[config.mk]
export PLATFORM = ihp-sg13g2
export DESIGN_NAME = seg7_reader
export DESIGN_NICKNAME = d
export VERILOG_FILES = /design/src/rtl/seg7_pkg.sv /design/src/rtl/seg7_stabilizer.sv /design/src/rtl/seg7_reader.sv
export SDC_FILE = /design/constraint.sdc
export NUM_CORES = 1
export LEC_CHECK = 0
export BUFFER_PORTS_ARGS = -buffer_cell sg13g2_buf_1
export CORE_AREA = 18 18 119 122
export DETAILED_ROUTE_END_ITERATION = 16
export DIE_AREA = 0 0 137 140
export GPL_TIMING_DRIVEN = 1
export PLACE_DENSITY = 0.76
export SLEW_MARGIN = 20
export SYNTH_ARGS = -nofsm -noshare
export SYNTH_HDL_FRONTEND = slang
export SYNTH_SLANG_ARGS = --single-unit
[constraint.sdc]
create_clock -name clk -period 1.9 [get_ports clk]
set_clock_uncertainty 0.1 [all_clocks]
set_input_delay 0 -clock clk [delete_from_list [all_inputs] [get_ports clk]]
set_output_delay 0 -clock clk [all_outputs]
set_load 0.005 [all_outputs]
[src/rtl/seg7_pkg.sv]
// Shared seven-segment definitions: active-high segment codes (a..g = bit6..bit0),
// pattern-to-BCD decode, stabilizer FSM states and the event payload.
package seg7_pkg;

  localparam int unsigned SEG_W = 7;
  localparam int unsigned BCD_W = 4;
  localparam int unsigned IDX_W = 3;
  localparam int unsigned CNT_W = 8;

  localparam logic [SEG_W-1:0] SEG_0 = 7'b1111110;
  localparam logic [SEG_W-1:0] SEG_1 = 7'b0110000;
  localparam logic [SEG_W-1:0] SEG_2 = 7'b1101101;
  localparam logic [SEG_W-1:0] SEG_3 = 7'b1111001;
  localparam logic [SEG_W-1:0] SEG_4 = 7'b0110011;
  localparam logic [SEG_W-1:0] SEG_5 = 7'b1011011;
  localparam logic [SEG_W-1:0] SEG_6 = 7'b1011111;
  localparam logic [SEG_W-1:0] SEG_7 = 7'b1110000;
  localparam logic [SEG_W-1:0] SEG_8 = 7'b1111111;
  localparam logic [SEG_W-1:0] SEG_9 = 7'b1111011;

  typedef enum logic [1:0] {
    IDLE    = 2'd0,
    QUALIFY = 2'd1,
    LOCKED  = 2'd2
  } stab_state_e;

  typedef struct packed {
    logic [IDX_W-1:0] idx;
    logic [BCD_W-1:0] digit;
    logic             bad;
  } evt_t;

  // Returns {legal, value}; value is 0 for illegal patterns.
  function automatic logic [BCD_W:0] seg7_to_bcd(input logic [SEG_W-1:0] seg);
    logic [BCD_W:0] res;
    res = '0;
    case (seg)
      SEG_0:   res = {1'b1, 4'd0};
      SEG_1:   res = {1'b1, 4'd1};
      SEG_2:   res = {1'b1, 4'd2};
      SEG_3:   res = {1'b1, 4'd3};
      SEG_4:   res = {1'b1, 4'd4};
      SEG_5:   res = {1'b1, 4'd5};
      SEG_6:   res = {1'b1, 4'd6};
      SEG_7:   res = {1'b1, 4'd7};
      SEG_8:   res = {1'b1, 4'd8};
      SEG_9:   res = {1'b1, 4'd9};
      default: res = '0;
    endcase
    return res;
  endfunction

endpackage

[src/rtl/seg7_stabilizer.sv]
// Samples the segment/select bus, qualifies a pattern after STABLE_CYCLES identical
// captures and emits a one-cycle commit strobe with position and active-high pattern.
module seg7_stabilizer
  import seg7_pkg::*;
#(
  parameter int unsigned NUM_DIGITS    = 4,
  parameter int unsigned STABLE_CYCLES = 4
) (
  input  logic                  clk,
  input  logic                  rst_n,
  input  logic [SEG_W-1:0]      seg_n_i,
  input  logic [NUM_DIGITS-1:0] dig_en_n_i,
  output logic                  commit_c_o,
  output logic [IDX_W-1:0]      idx_c_o,
  output logic [SEG_W-1:0]      seg_c_o
);

  localparam int unsigned IN_W = SEG_W + NUM_DIGITS;

  logic [IN_W-1:0]  in_q, in_d;
  logic [CNT_W-1:0] cnt_q, cnt_d;
  stab_state_e      state_q, state_d;
  logic [NUM_DIGITS-1:0] en_q;

  always_ff @(posedge clk or negedge rst_n) begin
    if (!rst_n) begin
      in_q    <= '1;
      cnt_q   <= '0;
      state_q <= IDLE;
    end else begin
      in_q    <= in_d;
      cnt_q   <= cnt_d;
      state_q <= state_d;
    end
  end

  // A change restarts qualification; otherwise count (saturating) and lock on reaching the target.
  always_comb begin
    in_d    = {seg_n_i, dig_en_n_i};
    cnt_d   = cnt_q;
    state_d = state_q;
    if (in_d != in_q) begin
      cnt_d   = CNT_W'(1);
      state_d = $onehot(~dig_en_n_i) ? QUALIFY : IDLE;
    end else begin
      if (cnt_q != '1) begin
        cnt_d = cnt_q + CNT_W'(1);
      end
      if (state_q == QUALIFY && cnt_q == CNT_W'(STABLE_CYCLES)) begin
        state_d = LOCKED;
      end
    end
  end

  assign en_q       = in_q[NUM_DIGITS-1:0];
  assign seg_c_o    = ~in_q[IN_W-1 -: SEG_W];
  assign commit_c_o = (state_q == QUALIFY) && (cnt_q == CNT_W'(STABLE_CYCLES));

  always_comb begin
    idx_c_o = '0;
    for (int i = 0; i < int'(NUM_DIGITS); i++) begin
      if (!en_q[i]) idx_c_o = IDX_W'(i);
    end
  end

endmodule

[src/rtl/seg7_reader.sv]
// Seven-segment read-back: per-position digit storage fed by the stabilizer commits,
// plus a single-entry change-event register with sticky overflow.
module seg7_reader
  import seg7_pkg::*;
#(
  parameter int unsigned NUM_DIGITS    = 4,
  parameter int unsigned STABLE_CYCLES = 4
) (
  input  logic                      clk,
  input  logic                      rst_n,
  input  logic [SEG_W-1:0]          seg_n,
  input  logic [NUM_DIGITS-1:0]     dig_en_n,
  output logic [BCD_W*NUM_DIGITS-1:0] digits_out,
  output logic [NUM_DIGITS-1:0]     digit_valid,
  output logic [NUM_DIGITS-1:0]     bad_pattern,
  output logic                      evt_valid,
  input  logic                      evt_ready,
  output logic [IDX_W-1:0]          evt_idx,
  output logic [BCD_W-1:0]          evt_digit,
  output logic                      evt_bad,
  output logic                      evt_overflow
);

  logic             commit_c;
  logic [IDX_W-1:0] idx_c;
  logic [SEG_W-1:0] seg_c;

  logic [BCD_W-1:0]      dig_q [NUM_DIGITS];
  logic [BCD_W-1:0]      dig_d [NUM_DIGITS];
  logic [NUM_DIGITS-1:0] valid_q, valid_d, bad_q, bad_d;
  evt_t                  evt_q, evt_d, new_evt;
  logic                  evt_valid_q, evt_valid_d, ovf_q, ovf_d;
  logic [BCD_W:0]        dec;
  logic                  changed, hs;

  seg7_stabilizer #(
    .NUM_DIGITS   (NUM_DIGITS),
    .STABLE_CYCLES(STABLE_CYCLES)
  ) u_stab (
    .clk       (clk),
    .rst_n     (rst_n),
    .seg_n_i   (seg_n),
    .dig_en_n_i(dig_en_n),
    .commit_c_o(commit_c),
    .idx_c_o   (idx_c),
    .seg_c_o   (seg_c)
  );

  always_ff @(posedge clk or negedge rst_n) begin
    if (!rst_n) begin
      for (int i = 0; i < int'(NUM_DIGITS); i++) dig_q[i] <= '0;
      valid_q     <= '0;
      bad_q       <= '0;
      evt_q       <= '0;
      evt_valid_q <= 1'b0;
      ovf_q       <= 1'b0;
    end else begin
      dig_q       <= dig_d;
      valid_q     <= valid_d;
      bad_q       <= bad_d;
      evt_q       <= evt_d;
      evt_valid_q <= evt_valid_d;
      ovf_q       <= ovf_d;
    end
  end

  // Storage update; an event is raised only when the commit alters stored state.
  always_comb begin
    dec           = seg7_to_bcd(seg_c);
    new_evt.idx   = idx_c;
    new_evt.digit = dec[BCD_W] ? dec[BCD_W-1:0] : '0;
    new_evt.bad   = ~dec[BCD_W];
    dig_d         = dig_q;
    valid_d       = valid_q;
    bad_d         = bad_q;
    changed       = 1'b0;
    for (int i = 0; i < int'(NUM_DIGITS); i++) begin
      if (commit_c && idx_c == IDX_W'(i)) begin
        if (dec[BCD_W]) begin
          changed    = (dig_q[i] != dec[BCD_W-1:0]) || !valid_q[i] || bad_q[i];
          dig_d[i]   = dec[BCD_W-1:0];
          valid_d[i] = 1'b1;
          bad_d[i]   = 1'b0;
        end else begin
          changed  = !bad_q[i];
          bad_d[i] = 1'b1;
        end
      end
    end
  end

  // Single-entry event slot: a handshake frees the slot for a same-cycle event.
  always_comb begin
    hs          = evt_valid_q && evt_ready;
    evt_d       = evt_q;
    evt_valid_d = evt_valid_q;
    ovf_d       = ovf_q;
    if (changed && (!evt_valid_q || hs)) begin
      evt_d       = new_evt;
      evt_valid_d = 1'b1;
    end else if (changed) begin
      ovf_d = 1'b1;
    end else if (hs) begin
      evt_valid_d = 1'b0;
    end
  end

  for (genvar g = 0; g < int'(NUM_DIGITS); g++) begin : g_out
    assign digits_out[BCD_W*g +: BCD_W] = dig_q[g];
  end

  assign digit_valid  = valid_q;
  assign bad_pattern  = bad_q;
  assign evt_valid    = evt_valid_q;
  assign evt_idx      = evt_q.idx;
  assign evt_digit    = evt_q.digit;
  assign evt_bad      = evt_q.bad;
  assign evt_overflow = ovf_q;

endmodule

[ihp-sg13g2_excerpts/config.mk]
# Excerpt of ihp-sg13g2/config.mk
# A value set with ?= is a default, which the design's own settings replace.
export DONT_USE_CELLS += \
sg13g2_lgcp_1 \
sg13g2_sighold \
sg13g2_slgcp_1 \
sg13g2_dfrbp_2
export IO_PLACER_V ?= Metal2
export IO_PLACER_H ?= Metal3
export CORE_MARGIN ?= 17.5
export PLACE_DENSITY ?= 0.65
export MIN_ROUTING_LAYER    ?= Metal2
export MAX_ROUTING_LAYER    ?= Metal5
[ihp-sg13g2_excerpts/tech.lef]
# Excerpt of ihp-sg13g2/lef/sg13g2_tech.lef
LAYER Metal1
  TYPE ROUTING ;
  DIRECTION HORIZONTAL ;
  PITCH 0.42 ;
  WIDTH 0.16 ;
END Metal1
LAYER Metal2
  TYPE ROUTING ;
  DIRECTION VERTICAL ;
  PITCH 0.48 ;
  WIDTH 0.20 ;
END Metal2
LAYER Metal3
  TYPE ROUTING ;
  DIRECTION HORIZONTAL ;
  PITCH 0.42 ;
  WIDTH 0.20 ;
END Metal3
LAYER Metal4
  TYPE ROUTING ;
  DIRECTION VERTICAL ;
  PITCH 0.48 ;
  WIDTH 0.20 ;
END Metal4
LAYER Metal5
  TYPE ROUTING ;
  DIRECTION HORIZONTAL ;
  PITCH 0.42 ;
  WIDTH 0.20 ;
END Metal5
# Excerpt of ihp-sg13g2/lef/sg13g2_stdcell.lef
SITE CoreSite
  CLASS CORE ;
  SIZE 0.48 BY 3.78 ;
END CoreSite
[ihp-sg13g2_excerpts/setRC.tcl]
# Excerpt of ihp-sg13g2/setRC.tcl
# kohm/um and pF/um, for estimates until the routed wires are extracted.
set_layer_rc -layer Metal2 -resistance 2.53519E-03 -capacitance 1.69121E-04
set_layer_rc -layer Metal3 -resistance 1.54329E-03 -capacitance 1.82832E-04
set_layer_rc -layer Metal4 -resistance 6.31424E-04 -capacitance 1.66454E-04
set_layer_rc -layer Metal5 -resistance 6.84051E-04 -capacitance 8.57431E-05
set_wire_rc -signal -resistance 2.07259E-03 -capacitance 1.73072E-04
set_wire_rc -clock -resistance 2.48603E-03 -capacitance 1.44812E-04
[ihp-sg13g2_excerpts/cells.lib]
/* Parts of the Liberty data used for synthesis and timing (excerpt, values as in the source).
   Cells: for some kinds of gate, the type with the most total area after synthesis (run 1). It also
   covers part of the worst setup path after synthesis (run 1). Some of that path's arcs have their
   delay table, with only the index points near the path's slews and loads. Of an arc's conditions,
   only those that set its delay on the path are kept. Further tables are examples, with their first
   few index points only. Everything else is left out. */
/* ihp-sg13g2/lib/sg13g2_stdcell_typ_1p20V_25C.lib */
library (sg13g2_stdcell_typ_1p20V_25C) {
  delay_model : table_lookup;
  capacitive_load_unit (1,pf);
  leakage_power_unit : "1pW";
  time_unit : "1ns";
  voltage_unit : "1V";
  nom_temperature : 25;
  nom_voltage : 1.2;
  operating_conditions (sg13g2_stdcell_typ_1p20V_25C) {
    process : 1;
    temperature : 25;
    voltage : 1.2;
  }
  lu_table_template (TIMING_DELAY_7x7ds1) {
    variable_1 : input_net_transition;
    variable_2 : total_output_net_capacitance;
  }
  power_lut_template (passive_POWER_7x1ds1) {
    variable_1 : input_transition_time;
  }
  cell (sg13g2_a221oi_1) {
    area : 14.5152;
    pin (Y) {
      direction : "output";
      function : "!((A1*A2)+(B1*B2)+C1)";
      timing () {
        related_pin : "A2";
        timing_sense : negative_unate;
        timing_type : combinational;
        when : "(A1 * !B1 * !B2 * !C1)";
        cell_fall (TIMING_DELAY_7x7ds1) {
          index_1 ("0.0966, 0.174");
          index_2 ("0.001, 0.0234, 0.039");
          values ( \
            "0.0883934, 0.192661, 0.25844", \
            "0.112074, 0.226075, 0.293782" \
          );
        }
      }
    }
    pin (A1) {
      direction : "input";
      capacitance : 0.00296655;
    }
    pin (A2) {
      direction : "input";
      capacitance : 0.00300247;
    }
    pin (B1) {
      direction : "input";
      capacitance : 0.00292453;
    }
    pin (B2) {
      direction : "input";
      capacitance : 0.00302059;
    }
    pin (C1) {
      direction : "input";
      capacitance : 0.0028559;
    }
  }
  cell (sg13g2_buf_16) {
    area : 45.36;
    pin (X) {
      direction : "output";
      function : "A";
      timing () {
        related_pin : "A";
        timing_sense : positive_unate;
        timing_type : combinational;
        cell_fall (TIMING_DELAY_7x7ds1) {
          index_1 ("0.0186, 0.0966, 0.174");
          index_2 ("0.001, 0.3744");
          values ( \
            "0.0631229, 0.12956", \
            "0.100157, 0.167888", \
            "0.124746, 0.194519" \
          );
        }
      }
    }
    pin (A) {
      direction : "input";
      capacitance : 0.0170499;
    }
  }
  cell (sg13g2_dfrbpq_1) {
    area : 48.9888;
    cell_leakage_power : 510.516;
    pin (Q) {
      direction : "output";
      function : "IQ";
      timing () {
        related_pin : "CLK";
        timing_sense : non_unate;
        timing_type : rising_edge;
        cell_fall (TIMING_DELAY_7x7ds1) {
          index_1 ("0.0186, 0.0966, 0.174");
          index_2 ("0.001, 0.0234");
          values ( \
            "0.154285, 0.209118", \
            "0.191894, 0.246853", \
            "0.217177, 0.272107" \
          );
        }
      }
    }
    pin (CLK) {
      direction : "input";
      capacitance : 0.00276968;
      internal_power () {
        rise_power (passive_POWER_7x1ds1) {
          index_1 ("0.0186, 0.0966");
          values ( \
            "0.0110468, 0.0106605" \
          );
        }
      }
    }
    pin (D) {
      direction : "input";
      capacitance : 0.00141962;
    }
    pin (RESET_B) {
      direction : "input";
      capacitance : 0.00508666;
    }
    ff (IQ,IQN) {
      clear : "RESET_B'";
      clocked_on : "CLK";
      next_state : "D";
    }
  }
  cell (sg13g2_mux2_1) {
    area : 18.144;
    cell_leakage_power : 246.339;
    pin (X) {
      direction : "output";
      function : "(!S*A0)+(S*A1)";
      timing () {
        related_pin : "S";
        timing_sense : negative_unate;
        timing_type : combinational;
        when : "(A0 * !A1)";
        cell_rise (TIMING_DELAY_7x7ds1) {
          index_1 ("0.0186, 0.0966, 0.174");
          index_2 ("0.001, 0.0234");
          values ( \
            "0.115562, 0.184804", \
            "0.148863, 0.218209", \
            "0.169573, 0.238893" \
          );
        }
      }
    }
    pin (A0) {
      direction : "input";
      capacitance : 0.00278055;
    }
    pin (A1) {
      direction : "input";
      capacitance : 0.00288461;
    }
    pin (S) {
      direction : "input";
      capacitance : 0.00505031;
    }
  }
  cell (sg13g2_nand2_1) {
    area : 7.2576;
    cell_leakage_power : 81.2456;
    pin (Y) {
      direction : "output";
      function : "!(A*B)";
    }
    pin (A) {
      direction : "input";
      capacitance : 0.00288593;
    }
    pin (B) {
      direction : "input";
      capacitance : 0.00297812;
    }
  }
  cell (sg13g2_nor3_2) {
    area : 16.3296;
    pin (Y) {
      direction : "output";
      function : "!(A+B+C)";
      timing () {
        related_pin : "C";
        timing_sense : negative_unate;
        timing_type : combinational;
        cell_rise (TIMING_DELAY_7x7ds1) {
          index_1 ("0.0186, 0.0966");
          index_2 ("0.001, 0.0468");
          values ( \
            "0.0462979, 0.253526", \
            "0.0695274, 0.282839" \
          );
        }
      }
    }
    pin (A) {
      direction : "input";
      capacitance : 0.00575969;
    }
    pin (B) {
      direction : "input";
      capacitance : 0.0057518;
    }
    pin (C) {
      direction : "input";
      capacitance : 0.00557185;
    }
  }
  cell (sg13g2_o21ai_1) {
    area : 9.072;
    cell_leakage_power : 126.64;
    pin (Y) {
      direction : "output";
      function : "!((A1+A2)*B1)";
    }
    pin (A1) {
      direction : "input";
      capacitance : 0.00337155;
    }
    pin (A2) {
      direction : "input";
      capacitance : 0.0033406;
    }
    pin (B1) {
      direction : "input";
      capacitance : 0.00320963;
    }
  }
  cell (sg13g2_or2_1) {
    area : 9.072;
    pin (X) {
      direction : "output";
      function : "(A+B)";
      timing () {
        related_pin : "A";
        timing_sense : positive_unate;
        timing_type : combinational;
        cell_fall (TIMING_DELAY_7x7ds1) {
          index_1 ("0.0186, 0.0966");
          index_2 ("0.001, 0.0234");
          values ( \
            "0.0927283, 0.157376", \
            "0.122088, 0.187558" \
          );
        }
      }
    }
    pin (A) {
      direction : "input";
      capacitance : 0.00246875;
    }
    pin (B) {
      direction : "input";
      capacitance : 0.00229712;
    }
  }
  cell (sg13g2_xnor2_1) {
    area : 14.5152;
    cell_leakage_power : 194.767;
    pin (Y) {
      direction : "output";
      function : "!(A^B)";
    }
    pin (A) {
      direction : "input";
      capacitance : 0.00562179;
    }
    pin (B) {
      direction : "input";
      capacitance : 0.00508831;
    }
  }
}
# Yosys cells after proc, flatten, opt, wreduce, memory -nomap -nowiden
# Index checks and enable logic that the tools add are counted.
# Widths: inputs -> output; s select.
[word_totals]
reg_bits = 55
in_bits = 14
output_inout_bits = 34
wordCells = 108
[classes]
n_addsub = 4
n_eq_ne = 23
n_mux = 22
n_bitwise = 4
n_reduce_logical = 35
[ops]
columns = ["operator", "n"]
rows = [
  ["$eq 7x7->1 const B", 8],
  ["$pmux 5 s10", 1],
  ["$mux 8", 2],
  ["$ne 4x4->1", 4],
  ["$eq 7x6->1 const B", 2],
  ["$mux 1", 14],
  ["$reduce_and 2->1", 6],
  ["$ne 11x11->1", 1],
  ["$logic_not 1->1", 9],
  ["$logic_or 1x1->1", 9],
  ["$add 8x1->8 const B", 1],
  ["$eq 8x3->1 const B", 1],
  ["$ne 8x8->1 const B", 1],
  ["$logic_and 1x1->1", 7],
  ["$not 7->7", 1],
  ["$eq 3x1->1 const B", 2],
  ["$eq 3x2->1 const B", 2],
  ["$mux 3", 2],
  ["$reduce_bool 2->1", 3],
  ["$add 1x1->2", 2],
  ["$mux 2", 2],
  ["$mux 4", 1],
  ["$not 4->4", 1],
  ["$add 3x3->3", 1],
  ["other kinds (4)", 5],
]

# Depth between registers and ports, before layout
# Gate-level depths: netlist (run 1).
[depth]
word_depth = 14
depth_mapped = 10
depth_no_buf = 8

# By module
# A second synthesis (run 1) with hierarchy kept.
[hier_totals]
cells_unflattened = 272
hier_area_um2 = 5036.7
[by_module_without_submodules]
columns = ["module", "n_inst", "cells_per_inst", "area_per_inst_um2", "seq_area_each_um2"]
rows = [
  ["seg7_reader", 1, 180, 3298.5, 1665.6],
  ["seg7_stabilizer", 1, 92, 1738.2, 1028.8],
]

# Least setup slack after synthesis (run 1)
# No wires, ideal clock.
[synth_timing]
kind = "reg2reg"
start = "reg u_stab.in_q[6]"
end = "reg evt_q, in the netlist evt_digit[3]"
setup_time_ns = 0.118
t_arrival_ns = 1.536
t_required_ns = 1.682
setup_slack_ns = 0.145
stages_incl_launch_ff = 11
n_path_buf = 2
synth_period_minus_slack_ns = 1.755
cell_sequence = "dfrbpq_1 -> buf_16 -> or2_1 -> nor3_2 -> a221oi_1 -> buf_2 -> xor2_1 -> nand4_1 -> a221oi_1 -> a21oi_2 -> mux2_1"
[synth_between]
elab_chain_len = 12
elab_cells_between_ends = 34
classes_between = "eq/ne (14); mux (10); bitwise (1); reduce/logical (9)"
[synth_lines]
columns = ["item", "line_no", "rtl"]
rows = [
  ["from (decl)", "seg7_stabilizer.sv:20", "logic [IN_W-1:0] in_q, in_d;"],
  ["from (signal assigned)", "seg7_stabilizer.sv:31", "in_q <= in_d;"],
  ["$not 7->7 (*)", "seg7_stabilizer.sv:56", "assign seg_c_o = ~in_q[IN_W-1 -: SEG_W];"],
  ["$eq 7x7->1 or $eq 7x6->1 (tied branches)", "seg7_pkg.sv:37", "case (seg)"],
  ["$pmux 5 s10 (*)", "seg7_pkg.sv:37", ""],
  ["$ne 4x4->1", "seg7_reader.sv:80", "changed = (dig_q[i] != dec[BCD_W-1:0]) || !valid_q[i] || bad_q[i];"],
  ["$logic_or 1x1->1 (2 in a row)", "seg7_reader.sv:80", ""],
  ["$mux 1", "seg7_reader.sv:79", "if (dec[BCD_W]) begin"],
  ["$mux 1 (4 in a row)", "seg7_reader.sv:78", "if (commit_c && idx_c == IDX_W'(i)) begin"],
  ["$logic_and 1x1->1", "seg7_reader.sv:98", "if (changed && (!evt_valid_q || hs)) begin"],
  ["to (signal assigned)", "seg7_reader.sv:61", "evt_q <= evt_d;"],
  ["to (decl)", "seg7_reader.sv:31", "evt_t evt_q, evt_d, new_evt;"],
]
# Every way passes the cells marked *; elsewhere a longest branch is shown, timed or not.
# A chain may end at the register's enable or synchronous reset.

# Worst setup path in the final report (run 1)
[layout_timing]
start = "reg u_stab.in_q[4]"
end = "reg evt_q, in the netlist evt_digit[1]"
# The elaborated chain is that of the path after synthesis.

# Use of the excerpt's cells after synthesis (run 1)
[synth_cells_by_type]
columns = ["cell", "n", "total_area_um2"]
rows = [
  ["dfrbpq_1", 54, 2645.4],
  ["xnor2_1", 20, 290.3],
  ["mux2_1", 11, 199.6],
  ["o21ai_1", 17, 154.2],
  ["nand2_1", 21, 152.4],
  ["a221oi_1", 5, 72.6],
  ["buf_16", 1, 45.4],
  ["nor3_2", 2, 32.7],
  ["or2_1", 3, 27.2],
  ["types not in the excerpt (24)", 148, 1404.3],
  ["all cells", 282, 5024.0],
]

# Worst setup path after synthesis (run 1), arc by arc
# No wires, ideal clock.
[synth_path_start]
kind = "reg2reg"
launch_clock_arrival_ns = 0.0000
[synth_arcs]
columns = ["cell", "pins", "edges", "in_slew_ns", "fanout", "load_cap_pF", "arc_delay_ns"]
rows = [
  ["dfrbpq_1", "CLK to Q", "rise to fall", 0.0000, 1, 0.0168, 0.1839],
  ["buf_16", "A to X", "fall to fall", 0.0597, 8, 0.0306, 0.0879],
  ["or2_1", "A to X", "fall to fall", 0.0231, 2, 0.0078, 0.1142],
  ["nor3_2", "C to Y", "fall to rise", 0.0426, 6, 0.0181, 0.1316],
  ["a221oi_1", "A2 to Y", "rise to fall", 0.1510, 1, 0.0026, 0.1128],
  ["buf_2", "A to X", "fall to fall", 0.0781, 8, 0.0306, 0.1291],
  ["xor2_1", "B to X", "fall to rise", 0.0596, 1, 0.0031, 0.0771],
  ["nand4_1", "D to Y", "rise to fall", 0.0572, 1, 0.0030, 0.1114],
  ["a221oi_1", "A2 to Y", "fall to rise", 0.0768, 4, 0.0144, 0.2610],
  ["a21oi_2", "A1 to Y", "rise to fall", 0.2465, 5, 0.0250, 0.1692],
  ["mux2_1", "S to X", "fall to rise", 0.1266, 1, 0.0014, 0.1582],
]
[synth_capture]
t_arrival_ns = 1.5365
t_required_ns = 1.6815
setup_slack_ns = 0.1451

==> impl_results.md, run 1 <==
* Total of max-cap violations at 0
* Htree depth at 3
* Slew HR at just under 90%
* Die H at 140 um
* Nature of the critical path endpoint: register
* Netlist cell types at 33
* Pins over their fanout limit at 0
* Period utilization at a little over nine tenths
* Fillers at approximately 540
* # DRC at 0
* CTS buffer count at 9
* Storage cell area at ~2700 um2
* Max Slew Vio Count at 0
* DP HPWL at slightly above 7 mm
* Via-to-Cell Ratio at 5.91
* Die Wd at ~140 um
* RD Place Congestion at about 0.5
* Hold crit path type: in2async
* Largest net degree at the start of global routing at 9
* Share of cells above drive strength 1 at under 10%
* Reg-to-Reg Start: u_stab.in_q[4]
* Reg2reg setup slack at 0.05 ns
* Worst setup margin at between 0.04 and 0.05 ns
* WL per Instance at between 20 and 25 um
* Tapcell count at 0
* Initial antenna violation count at 0
* Worst EP required at around 1.9 ns
* Final WL at ~9.2 mm
* Clk slew on worst S/H paths at 0.05 ns
* Clk sinks at between 50 and 60
* Gr ovfl total at 0
* Area leader, netlist: dfrbpq_1
* GRT Util Overall at 6.93%
* CP arrival at 1.88 ns
* Crit path max fanout at 6
* Worst Max-Slew Pin Slew at approximately 0.26 ns
* Worst IR Drop VDD at 5.17 mV
* Ys Warns at 1
* First-pass GRT wire length at 15.1 mm
* Post-Syn Instances at roughly 280
* Register area share after synthesis at 52.7%
* Flops & latches, synth at between 50 and 60
* Power density over the cells at roughly 360 nW/um2
* ANT cells at 0
* Core area at about 10000 um2
* Root buffer cell: buf_4
* Worst-Skew Late Latency at roughly 0.24 ns
* Die area at 19200 um2
* Vias in the first global route at approximately 2300
* Synth area leaders: dfrbpq_1 53%, xnor2_1 5.8%, mux2_1 4.0%
* Clock tree buffer depth at 2
* Pwr Total at around 2.1 mW
* RSZ-0062 raised after global routing: yes
* Setup TNS at 0 ns
* Dpl ws at -0.0388 ns
* Synth Net Count at 296
* Crit start category: register
* Total vias in the final route at around 2300
* Initial DRC count at around 170
* CP Class: reg2reg
* Highest Clock Rate at approximately 540 MHz
* Endpoints failing setup at 0
* Mean Syn Cell Area at ~18 um2
* Period minus WS final at between 1.5 and 2 ns
* Layout Area Growth over Synthesis at 18.4%
* Final nets at 399
* FP Rows at 27
* CTS tree: built
* Io pins at 48
* Multi-input gate area at 2110 um2
* Initial Util at roughly half
* Yosys top cell area share at 52.7%
* Antenna Nets Post-Route at 0
* Leak Pwr at just over 300 nW
* Setup crit start: u_stab.in_q[4]
* Port Buf Inserts at 46
* Synthesized area at 5020 um2
* Run status: complete, no violations
* Router iterations before antenna repair at 4
* Final hold viol count at 0
-- critical path, stage by stage, from the launching register on --
cell	delay [ns]
dfrbpq_2	0.20
or2_1	0.12
nor3_2	0.13
buf_2	0.12
a221oi_1	0.07
buf_2	0.13
buf_2	0.09
xor2_1	0.07
nand4_1	0.11
a221oi_1	0.24
a21oi_2	0.19
mux2_1	0.17
-- per-layer routing --
layer | vias up | track usage (%) | wire length [um]
Metal3 | 24 | 10.5 | 4040
Metal4 | 0 | 0 | 142
Metal5 | - | 0 | 0
Metal1 | 1212 | - | -
Metal2 | 1039 | 18.2 | 5010
-- registers in the layout, summed over array words and instances (netlist names) --
| name | cells |
|---|---|
| bad_pattern | 4 |
| digit_valid | 4 |
| digits_out | 16 |
| evt_bad | 1 |
| evt_digit | 4 |
| evt_idx | 2 |
| evt_overflow | 1 |
| evt_valid | 1 |
| u_stab.cnt_q | 8 |
| u_stab.in_q | 11 |
| u_stab.state_q | 2 |
-- report_power, final --
part           total [mW]  internal [mW]  switching (mW)
Sequential           1.59           1.57          0.0198
Clock               0.409          0.178           0.231
Combinational       0.146         0.0751          0.0711
Total                2.15           1.83           0.322
-- placed cells by master, fill, tap and decap left out, drive strengths merged --
cell type	netlist	routed
inv	25	27
buf	11	100
mux2	11	11
nand2b	6	6
a22oi	2	2
xnor2	20	20
or2	3	3
and3	3	3
nand3b	6	6
nor2	16	16
xor2	10	10
nand4	7	7
dlygate4sd3	0	12
tielo	1	1
nand2	21	21
nor3	16	16
nand3	11	11
a21o	6	6
or3	1	1
nor2b	4	4
and4	2	2
nor4	6	6
and2	3	3
a221oi	5	5
dfrbpq	54	54
o21ai	17	17
a21oi	15	15
-- logic make-up after synthesis --
family                    Yosys count  share of synthesized area, %
and+or+nand+nor                   105                          19.5
DFF                                54                          52.7
AOI/OAI and AO/OA                  45                          9.28
buffers and inverters              36                          5.81
xor gates and xnor gates           30                          8.67
muxes                              11                          3.97
other                               1                         0.144
-- cell usage after synthesis --
master / instances
nand2b_1: 5
dfrbpq_1: 54
a22oi_1: 2
buf_1: 5
nand3_1: 11
and3_1: 3
and2_1: 3
o21ai_1: 17
buf_8: 2
inv_1: 25
a221oi_1: 5
and4_2: 1
or2_1: 3
a21oi_2: 1
buf_16: 1
tielo: 1
nand2b_2: 1
nor2_1: 16
nand2_1: 21
nand3b_1: 6
mux2_1: 11
nor3_2: 2
a21o_1: 6
and4_1: 1
nand4_1: 7
xor2_1: 10
nor3_1: 14
xnor2_1: 20
or3_1: 1
a21oi_1: 14
buf_2: 3
nor2b_1: 4
nor4_1: 6
-- stage by stage --
| step | std cells | area, um2 | util (%) | hold WS [ns] |
|---|---|---|---|---|
| 2_1_floorplan | 282 | 5020 | - | -0.0492 |
| 6_report | 385 | 5950 | 58.1 | 0.00233 |
| 5_1_grt | 385 | 5950 | 58.1 | 0.00169 |
| 4_1_cts | 375 | 5820 | 56.9 | 0.00512 |
| 3_5_place_dp | 351 | 5480 | 53.5 | 0.0348 |
| 3_3_place_gp | 351 | 5480 | 53.5 | 0.0356 |
-- layout make-up --
| class | count | share of cell area [%] |
|---|---|---|
| clock buffers | 9 | 2.20 |
| tie cells | 1 | 0.122 |
| inverters | 25 | 2.29 |
| multi-input cells | 191 | 35.5 |
| repair buffers | 103 | 15.1 |
| flip-flops and latches | 54 | 44.6 |
| clock inverters | 2 | 0.183 |
-- timing repair --
item	4_1_cts	5_1_grt
setup buffers	1	10
resized for setup	0	17
pin swaps	1	6
setup endpoints to repair	9	9
cloned	0	0
hold buffers	12	0
hold endpoints to repair	14	0
-- path summary, 6_finish.rpt --
path | to | cells past startpoint
hold reg to reg | evt_overflow | 1
max in group asynchronous | digits_out[2] | 3
setup / recovery | evt_digit[1] | 11
min in group clk | u_stab.in_q[8] | 3
hold / removal | u_stab.in_q[10] | 1
setup reg to reg | evt_digit[1] | 11
(Power assumes the default switching activity.)
==> inputs of run 2 (changes only) <==
==> constraint.sdc (replaced) <==
create_clock -name clk -period 1.5 [get_ports clk]
set_clock_uncertainty 0.1 [all_clocks]
set_input_delay 0.075 -clock clk [delete_from_list [all_inputs] [get_ports clk]]
set_output_delay 0.075 -clock clk [all_outputs]
set_load 0.005 [all_outputs]
==> run 2 against run 1 <==
Effect of this change: the flow now finishes with violations (setup timing); critical endpoint is now evt_bad; first-iteration DRC count fell by 5.8%; largest cell class unchanged; global-route usage grew 0.30 points; core utilization up 4.7 points; highest routed layer unchanged; largest power group unchanged; sequential share of layout area down 3.4 points; register-to-register slack got worse by 0.43 ns; flip-flop and latch count is the same; sequential power is 27% higher; critical path type unchanged; die area did not move; setup slack got worse by 0.43 ns; clock-buffer cell count increased by 5.
==> impl_results.md, run 2 (synthesis results as in run 1) <==
* Worst setup margin at -0.381 ns
* Clk slew on worst S/H paths at 0.05 ns
* Crit path max fanout at 7
* Metal4 routed wirelength at roughly 330 um
* Antenna Nets Post-Route at 0
* Initial antenna violation count at 0
* Die H at ~140 um
* Core area at approximately 10000 um2
* CP Class: reg2reg
* RSZ-0062 raised after global routing: yes
* Power density over the cells at 434 nW/um2
* Nature of the critical path endpoint: register
* Clock tree buffer depth at 2
* Worst IR Drop VDD at about 4.9 mV
* CP arrival at 1.91 ns
* ANT cells at 0
* DP HPWL at between 7 and 8 mm
* Finished Core Util at approximately 63%
* Total of max-cap violations at 0
* Slew HR at approximately nine tenths
* Highest Clock Rate at between 500 and 600 MHz
* Initial Util at 49.1%
* Pins over their fanout limit at 0
* GRT Util Overall at slightly above 7%
* Period minus WS final at ~1.9 ns
* Final hold viol count at 0
* Gr ovfl total at 0
* Number of flip-flops in the largest register at 16
* WHS at around 0.074 ns
* Router iterations before antenna repair at 4
* Hold crit path type: in2async
* First-pass GRT wire length at 15.9 mm
* # DRC at 0
* Setup TNS at -5.92 ns
* Period utilization at 125%
* Via-to-Cell Ratio at roughly 5.7
* Worst-Skew Late Latency at roughly 0.24 ns
* Failing checks: setup timing
* Worst Max-Slew Pin Slew at 0.297 ns
* Leak Pwr at roughly 270 nW
* Port Buf Inserts at 46
* Die area at 19200 um2
* Endpoints failing setup at 26
* Routed length on Metal2 at approximately 5.4 mm
* Most frequent cells in the layout: 130 x buf_1, 48 x dfrbpq_1, 27 x inv_1
* Share of cells above drive strength 1 at between 10% and 20%
* Leading cell type in the layout, fill and taps excluded: buf_1
* CTS tree: built
* FP Rows at 27
* Io pins at 48
* Final WL at approximately 9.7 mm
* Crit start category: register
* Final nets at about 450
* Layout Area Growth over Synthesis at 28.0%
* Root buffer cell: buf_4
* Clk sinks at 54
* Tapcell count at 0
* Metal3 wire len at 4.02 mm
* Pwr Total at roughly 2.8 mW
* RD Place Congestion at ~0.5
* WL per Instance at about 22 um
* Htree depth at 3
* Total vias in the final route at roughly 2500
* Largest net degree at the start of global routing at 9
* Top layer in use: Metal4
* Max Slew Vio Count at 0
* Worst EP required at 1.53 ns
* Run status: complete, but fails checks
* Dpl ws at -0.345 ns
* Vias in the first global route at between 2000 and 3000
* Initial DRC count at ~160
* Die Wd at 137 um
* CTS buffer count at 9
## run 2: cell types whose count changed in the layout (fill, tap and decap cells not counted), moves of 2 or more
cell	previous run	this run
nand2_2	0	2
nand2_1	21	19
buf_2	10	18
buf_1	79	130
## run 2: repair_timing
action,4_1_cts,5_1_grt
pin swaps,8,7
gates cloned,0,0
resized for setup,11,13
setup buffers,15,3
endpoints found under the setup margin,24,34
endpoints found under the hold margin,13,0
hold buffers,12,0
## run 2: final cells by class
class	instances	area, um2
Clock buffer	14	167
Clock inverter	2	10.9
Fill cell	526	3810
Inverter	25	136
Multi-Input combinational cell	191	2130
Sequential cell	54	2660
Tie cell	1	7.26
Timing Repair Buffer	158	1330
## run 2: power by group
part,switching (mW),internal [mW],total (mW)
registers,0.0230,1.99,2.02
clock network,0.298,0.262,0.560
logic,0.101,0.110,0.211
## run 2: critical path, stage by stage, from the launching register on
cell and delay (ns):
dfrbpq_2 0.20, nand2b_2 0.12, buf_1 0.10, nor3_1 0.16, a221oi_1 0.10, buf_2 0.12, buf_4 0.10, nand3_1 0.07
buf_1 0.10, nand3_1 0.07, a221oi_1 0.15, buf_1 0.14, a21o_1 0.12, a21o_1 0.10
## run 2: path summary, 6_finish.rpt
check / from / to / slack (ns) / cells after the start
setup / recovery: u_stab.in_q[5] / evt_bad / -0.38 / 13
hold / removal: rst_n / u_stab.in_q[4] / 0.07 / 1
setup reg to reg: u_stab.in_q[5] / evt_bad / -0.38 / 13
hold reg to reg: evt_overflow / evt_overflow / 0.19 / 1
max in group asynchronous: rst_n / digit_valid[0] / 0.86 / 3
min in group clk: evt_overflow / evt_overflow / 0.19 / 1
## run 2: metal layers
layer / track usage (%) / vias to the layer above
Metal5: 0 / -
Metal4: 0 / 0
Metal3: 10.4 / 60
Metal2: 19.9 / 1128
Metal1: - / 1335
## run 2: stage by stage
stage / std cells / instance area (um2)
2_1_floorplan: 282 / 5030
3_5_place_dp: 402 / 5860
5_1_grt: 445 / 6430
6_report: 445 / 6430
3_3_place_gp: 402 / 5860
4_1_cts: 443 / 6360
==> inputs of run 3 (changes only) <==
==> constraint.sdc (replaced) <==
create_clock -name clk -period 1.5 [get_ports clk]
set_clock_uncertainty 0.1 [all_clocks]
set_input_delay 0.075 -clock clk [delete_from_list [all_inputs] [get_ports clk]]
set_output_delay 0.075 -clock clk [all_outputs]
set_load 0.1 [all_outputs]
==> run 3 against run 2 <==
Effect of this change: the run still ends with setup timing unresolved; non-clock buffer count increased by 12; first-iteration DRC count increased by 9.9%; combinational power increased by 68%; sequential share of layout area decreased by 1.2 points; sequential power about the same; register-to-register slack improved by 0.08 ns; critical endpoint is now evt_digit[0].
==> impl_results.md, run 3 (synthesis results as in run 1) <==
* CTS buffer count at 9
* GRT Util Overall at about 7.3%
* Final Non-Filler Cells at 457
* Period minus WS final at between 1.5 and 2 ns
* Nature of the critical path endpoint: register
* Highest Clock Rate at approximately 550 MHz
* Share of cells above drive strength 1 at a little over an eighth
* Pins over their fanout limit at 0
* Initial antenna violation count at 0
* Clk sinks at 54
* Multi-input gate area at around 2200 um2
* Worst setup margin at -0.305 ns
* Tapcell count at 0
* CP top delay family: compound AO/OA/AOI/OAI gates
* Final hold viol count at 0
* Worst Max-Slew Pin Slew at approximately 0.43 ns
* Clk slew on worst S/H paths at about 0.050 ns
* FP Rows at 27
* Io pins at 48
* Root buffer cell: buf_4
* Pwr Total at 2.94 mW
* Buffers and inverters on the worst path at 2
* Storage cell area at about 2700 um2
* Antenna Nets Post-Route at 0
* # DRC at 0
* CP Class: reg2reg
* Total of max-cap violations at 0
* WL per Instance at 21.9 um
* Largest net degree at the start of global routing at 9
* RSZ-0062 raised after global routing: yes
* Leak Pwr at 267 nW
* Metal4 routed wirelength at around 320 um
* CTS tree: built
* Power density over the cells at around 440 nW/um2
* Most frequent cells in the layout: 137 x buf_1, 47 x dfrbpq_1, 27 x inv_1
* Crit path cell chain: nand2b_2 > o21ai_1 > a221oi_1 > buf_8 > xor2_1 > nand4_1 > a221oi_1 > buf_2 > a21oi_2 > mux2_1
* Crit start category: register
* Max Slew Vio Count at 0
* Initial DRC count at roughly 180
* Total vias in the final route at around 2600
* Htree depth at 3
* CP most frequent cell: a221oi_1
* Failing checks: setup timing
* Metal3 wire len at between 4 and 5 mm
* Initial Util at approximately 49%
* Placed Instances at between 400 and 500
* Leading cell type in the layout, fill and taps excluded: buf_1
* Via-to-Cell Ratio at about 5.6
* Worst EP required at 1.52 ns
* Router iterations before antenna repair at 4
* Fillers at around 500
* Run status: complete, but fails checks
* Endpoints failing setup at 32
* Final nets at 466
* Slew HR at slightly above 80%
* Worst path max stage delay at between 0.2 and 0.25 ns
* Clock tree buffer depth at 2
* Number of flip-flops in the largest register at 16
* Gr ovfl total at 0
* Routed length on Metal2 at 5.40 mm
* CP arrival at 1.83 ns
* Final WL at around 10 mm
* Period utilization at 120%
* Hold crit path type: in2async
* Vias in the first global route at approximately 2500
* Crit path max fanout at 5
* CP max stage cell: dfrbpq_2
* Worst IR Drop VDD at approximately 4.7 mV
* Worst-Skew Late Latency at around 0.24 ns
* RD Place Congestion at ~0.49
* Die area at 19200 um2
* Die Wd at 137 um
* Port Buf Inserts at 46
* Core area at 10200 um2
* First-pass GRT wire length at 15.9 mm
* DP HPWL at roughly 7.5 mm
* Die H at between 100 and 150 um
* ANT cells at 0
* Layout Area Growth over Synthesis at 32.0%
-- run 3: cell count changes in the layout (fill, tap and decap cells not counted), moves of 3 or more --
cell	delta
buf_1	+7
buf_8	+5
nand2_1	-3
nand2_2	+3
-- run 3: power by group --
| part | switching (mW) | internal [mW] | total [mW] |
|---|---|---|---|
| logic | 0.238 | 0.117 | 0.355 |
| clock network | 0.306 | 0.262 | 0.569 |
| registers | 0.0237 | 1.99 | 2.02 |
| total | 0.568 | 2.37 | 2.94 |
-- run 3: final timing paths --
path,from,endpoint,slack (ns),depth (start not counted)
worst min register to register,evt_overflow,evt_overflow,0.18,1
min in group clk,evt_overflow,evt_overflow,0.18,1
worst max-delay path,u_stab.in_q[5],evt_digit[0],-0.30,10
worst max register to register,u_stab.in_q[5],evt_digit[0],-0.30,10
worst min-delay path,rst_n,u_stab.cnt_q[6],0.07,1
max in group asynchronous,rst_n,digits_out[1],0.86,3
-- run 3: repair_timing --
action	4_1_cts	5_1_grt
setup endpoints to repair	25	43
cloned	0	0
setup buffers	15	8
pin swaps	17	13
resized for setup	19	25
hold buffers	12	0
endpoints found under the hold margin	13	0
-- run 3: final cells by class --
cell class,instances,share of cell area [%]
Multi-Input combinational cell,191,32.5
Clock inverter,2,0.164
Timing Repair Buffer,170,22.6
Clock buffer,14,2.52
Sequential cell,54,40.1
Tie cell,1,0.109
Inverter,25,2.05
-- run 3: layer usage --
layer	GRT usage (%)	share of wire, %	vias up
Metal1	-	-	1358
Metal2	19.7	54	1139
Metal3	10.9	43	51
Metal4	0	3.2	3
Metal5	0	0.32	-
-- run 3: per-stage QoR --
stage                     setup TNS, ns  area (um2)  setup slack [ns]  hold slack (ns)  util, %
after detailed placement          -3.86        5920            -0.321            0.108     57.9
after global routing              -8.56        6630            -0.416           0.0767     64.8
after global placement            -2.61        5920            -0.228            0.108     57.9
after CTS                         -3.33        6460            -0.268           0.0801     63.1
final                             -5.18        6630            -0.305           0.0712     64.8
after floorplan                   -1.91        5030            -0.246           0.0258        -
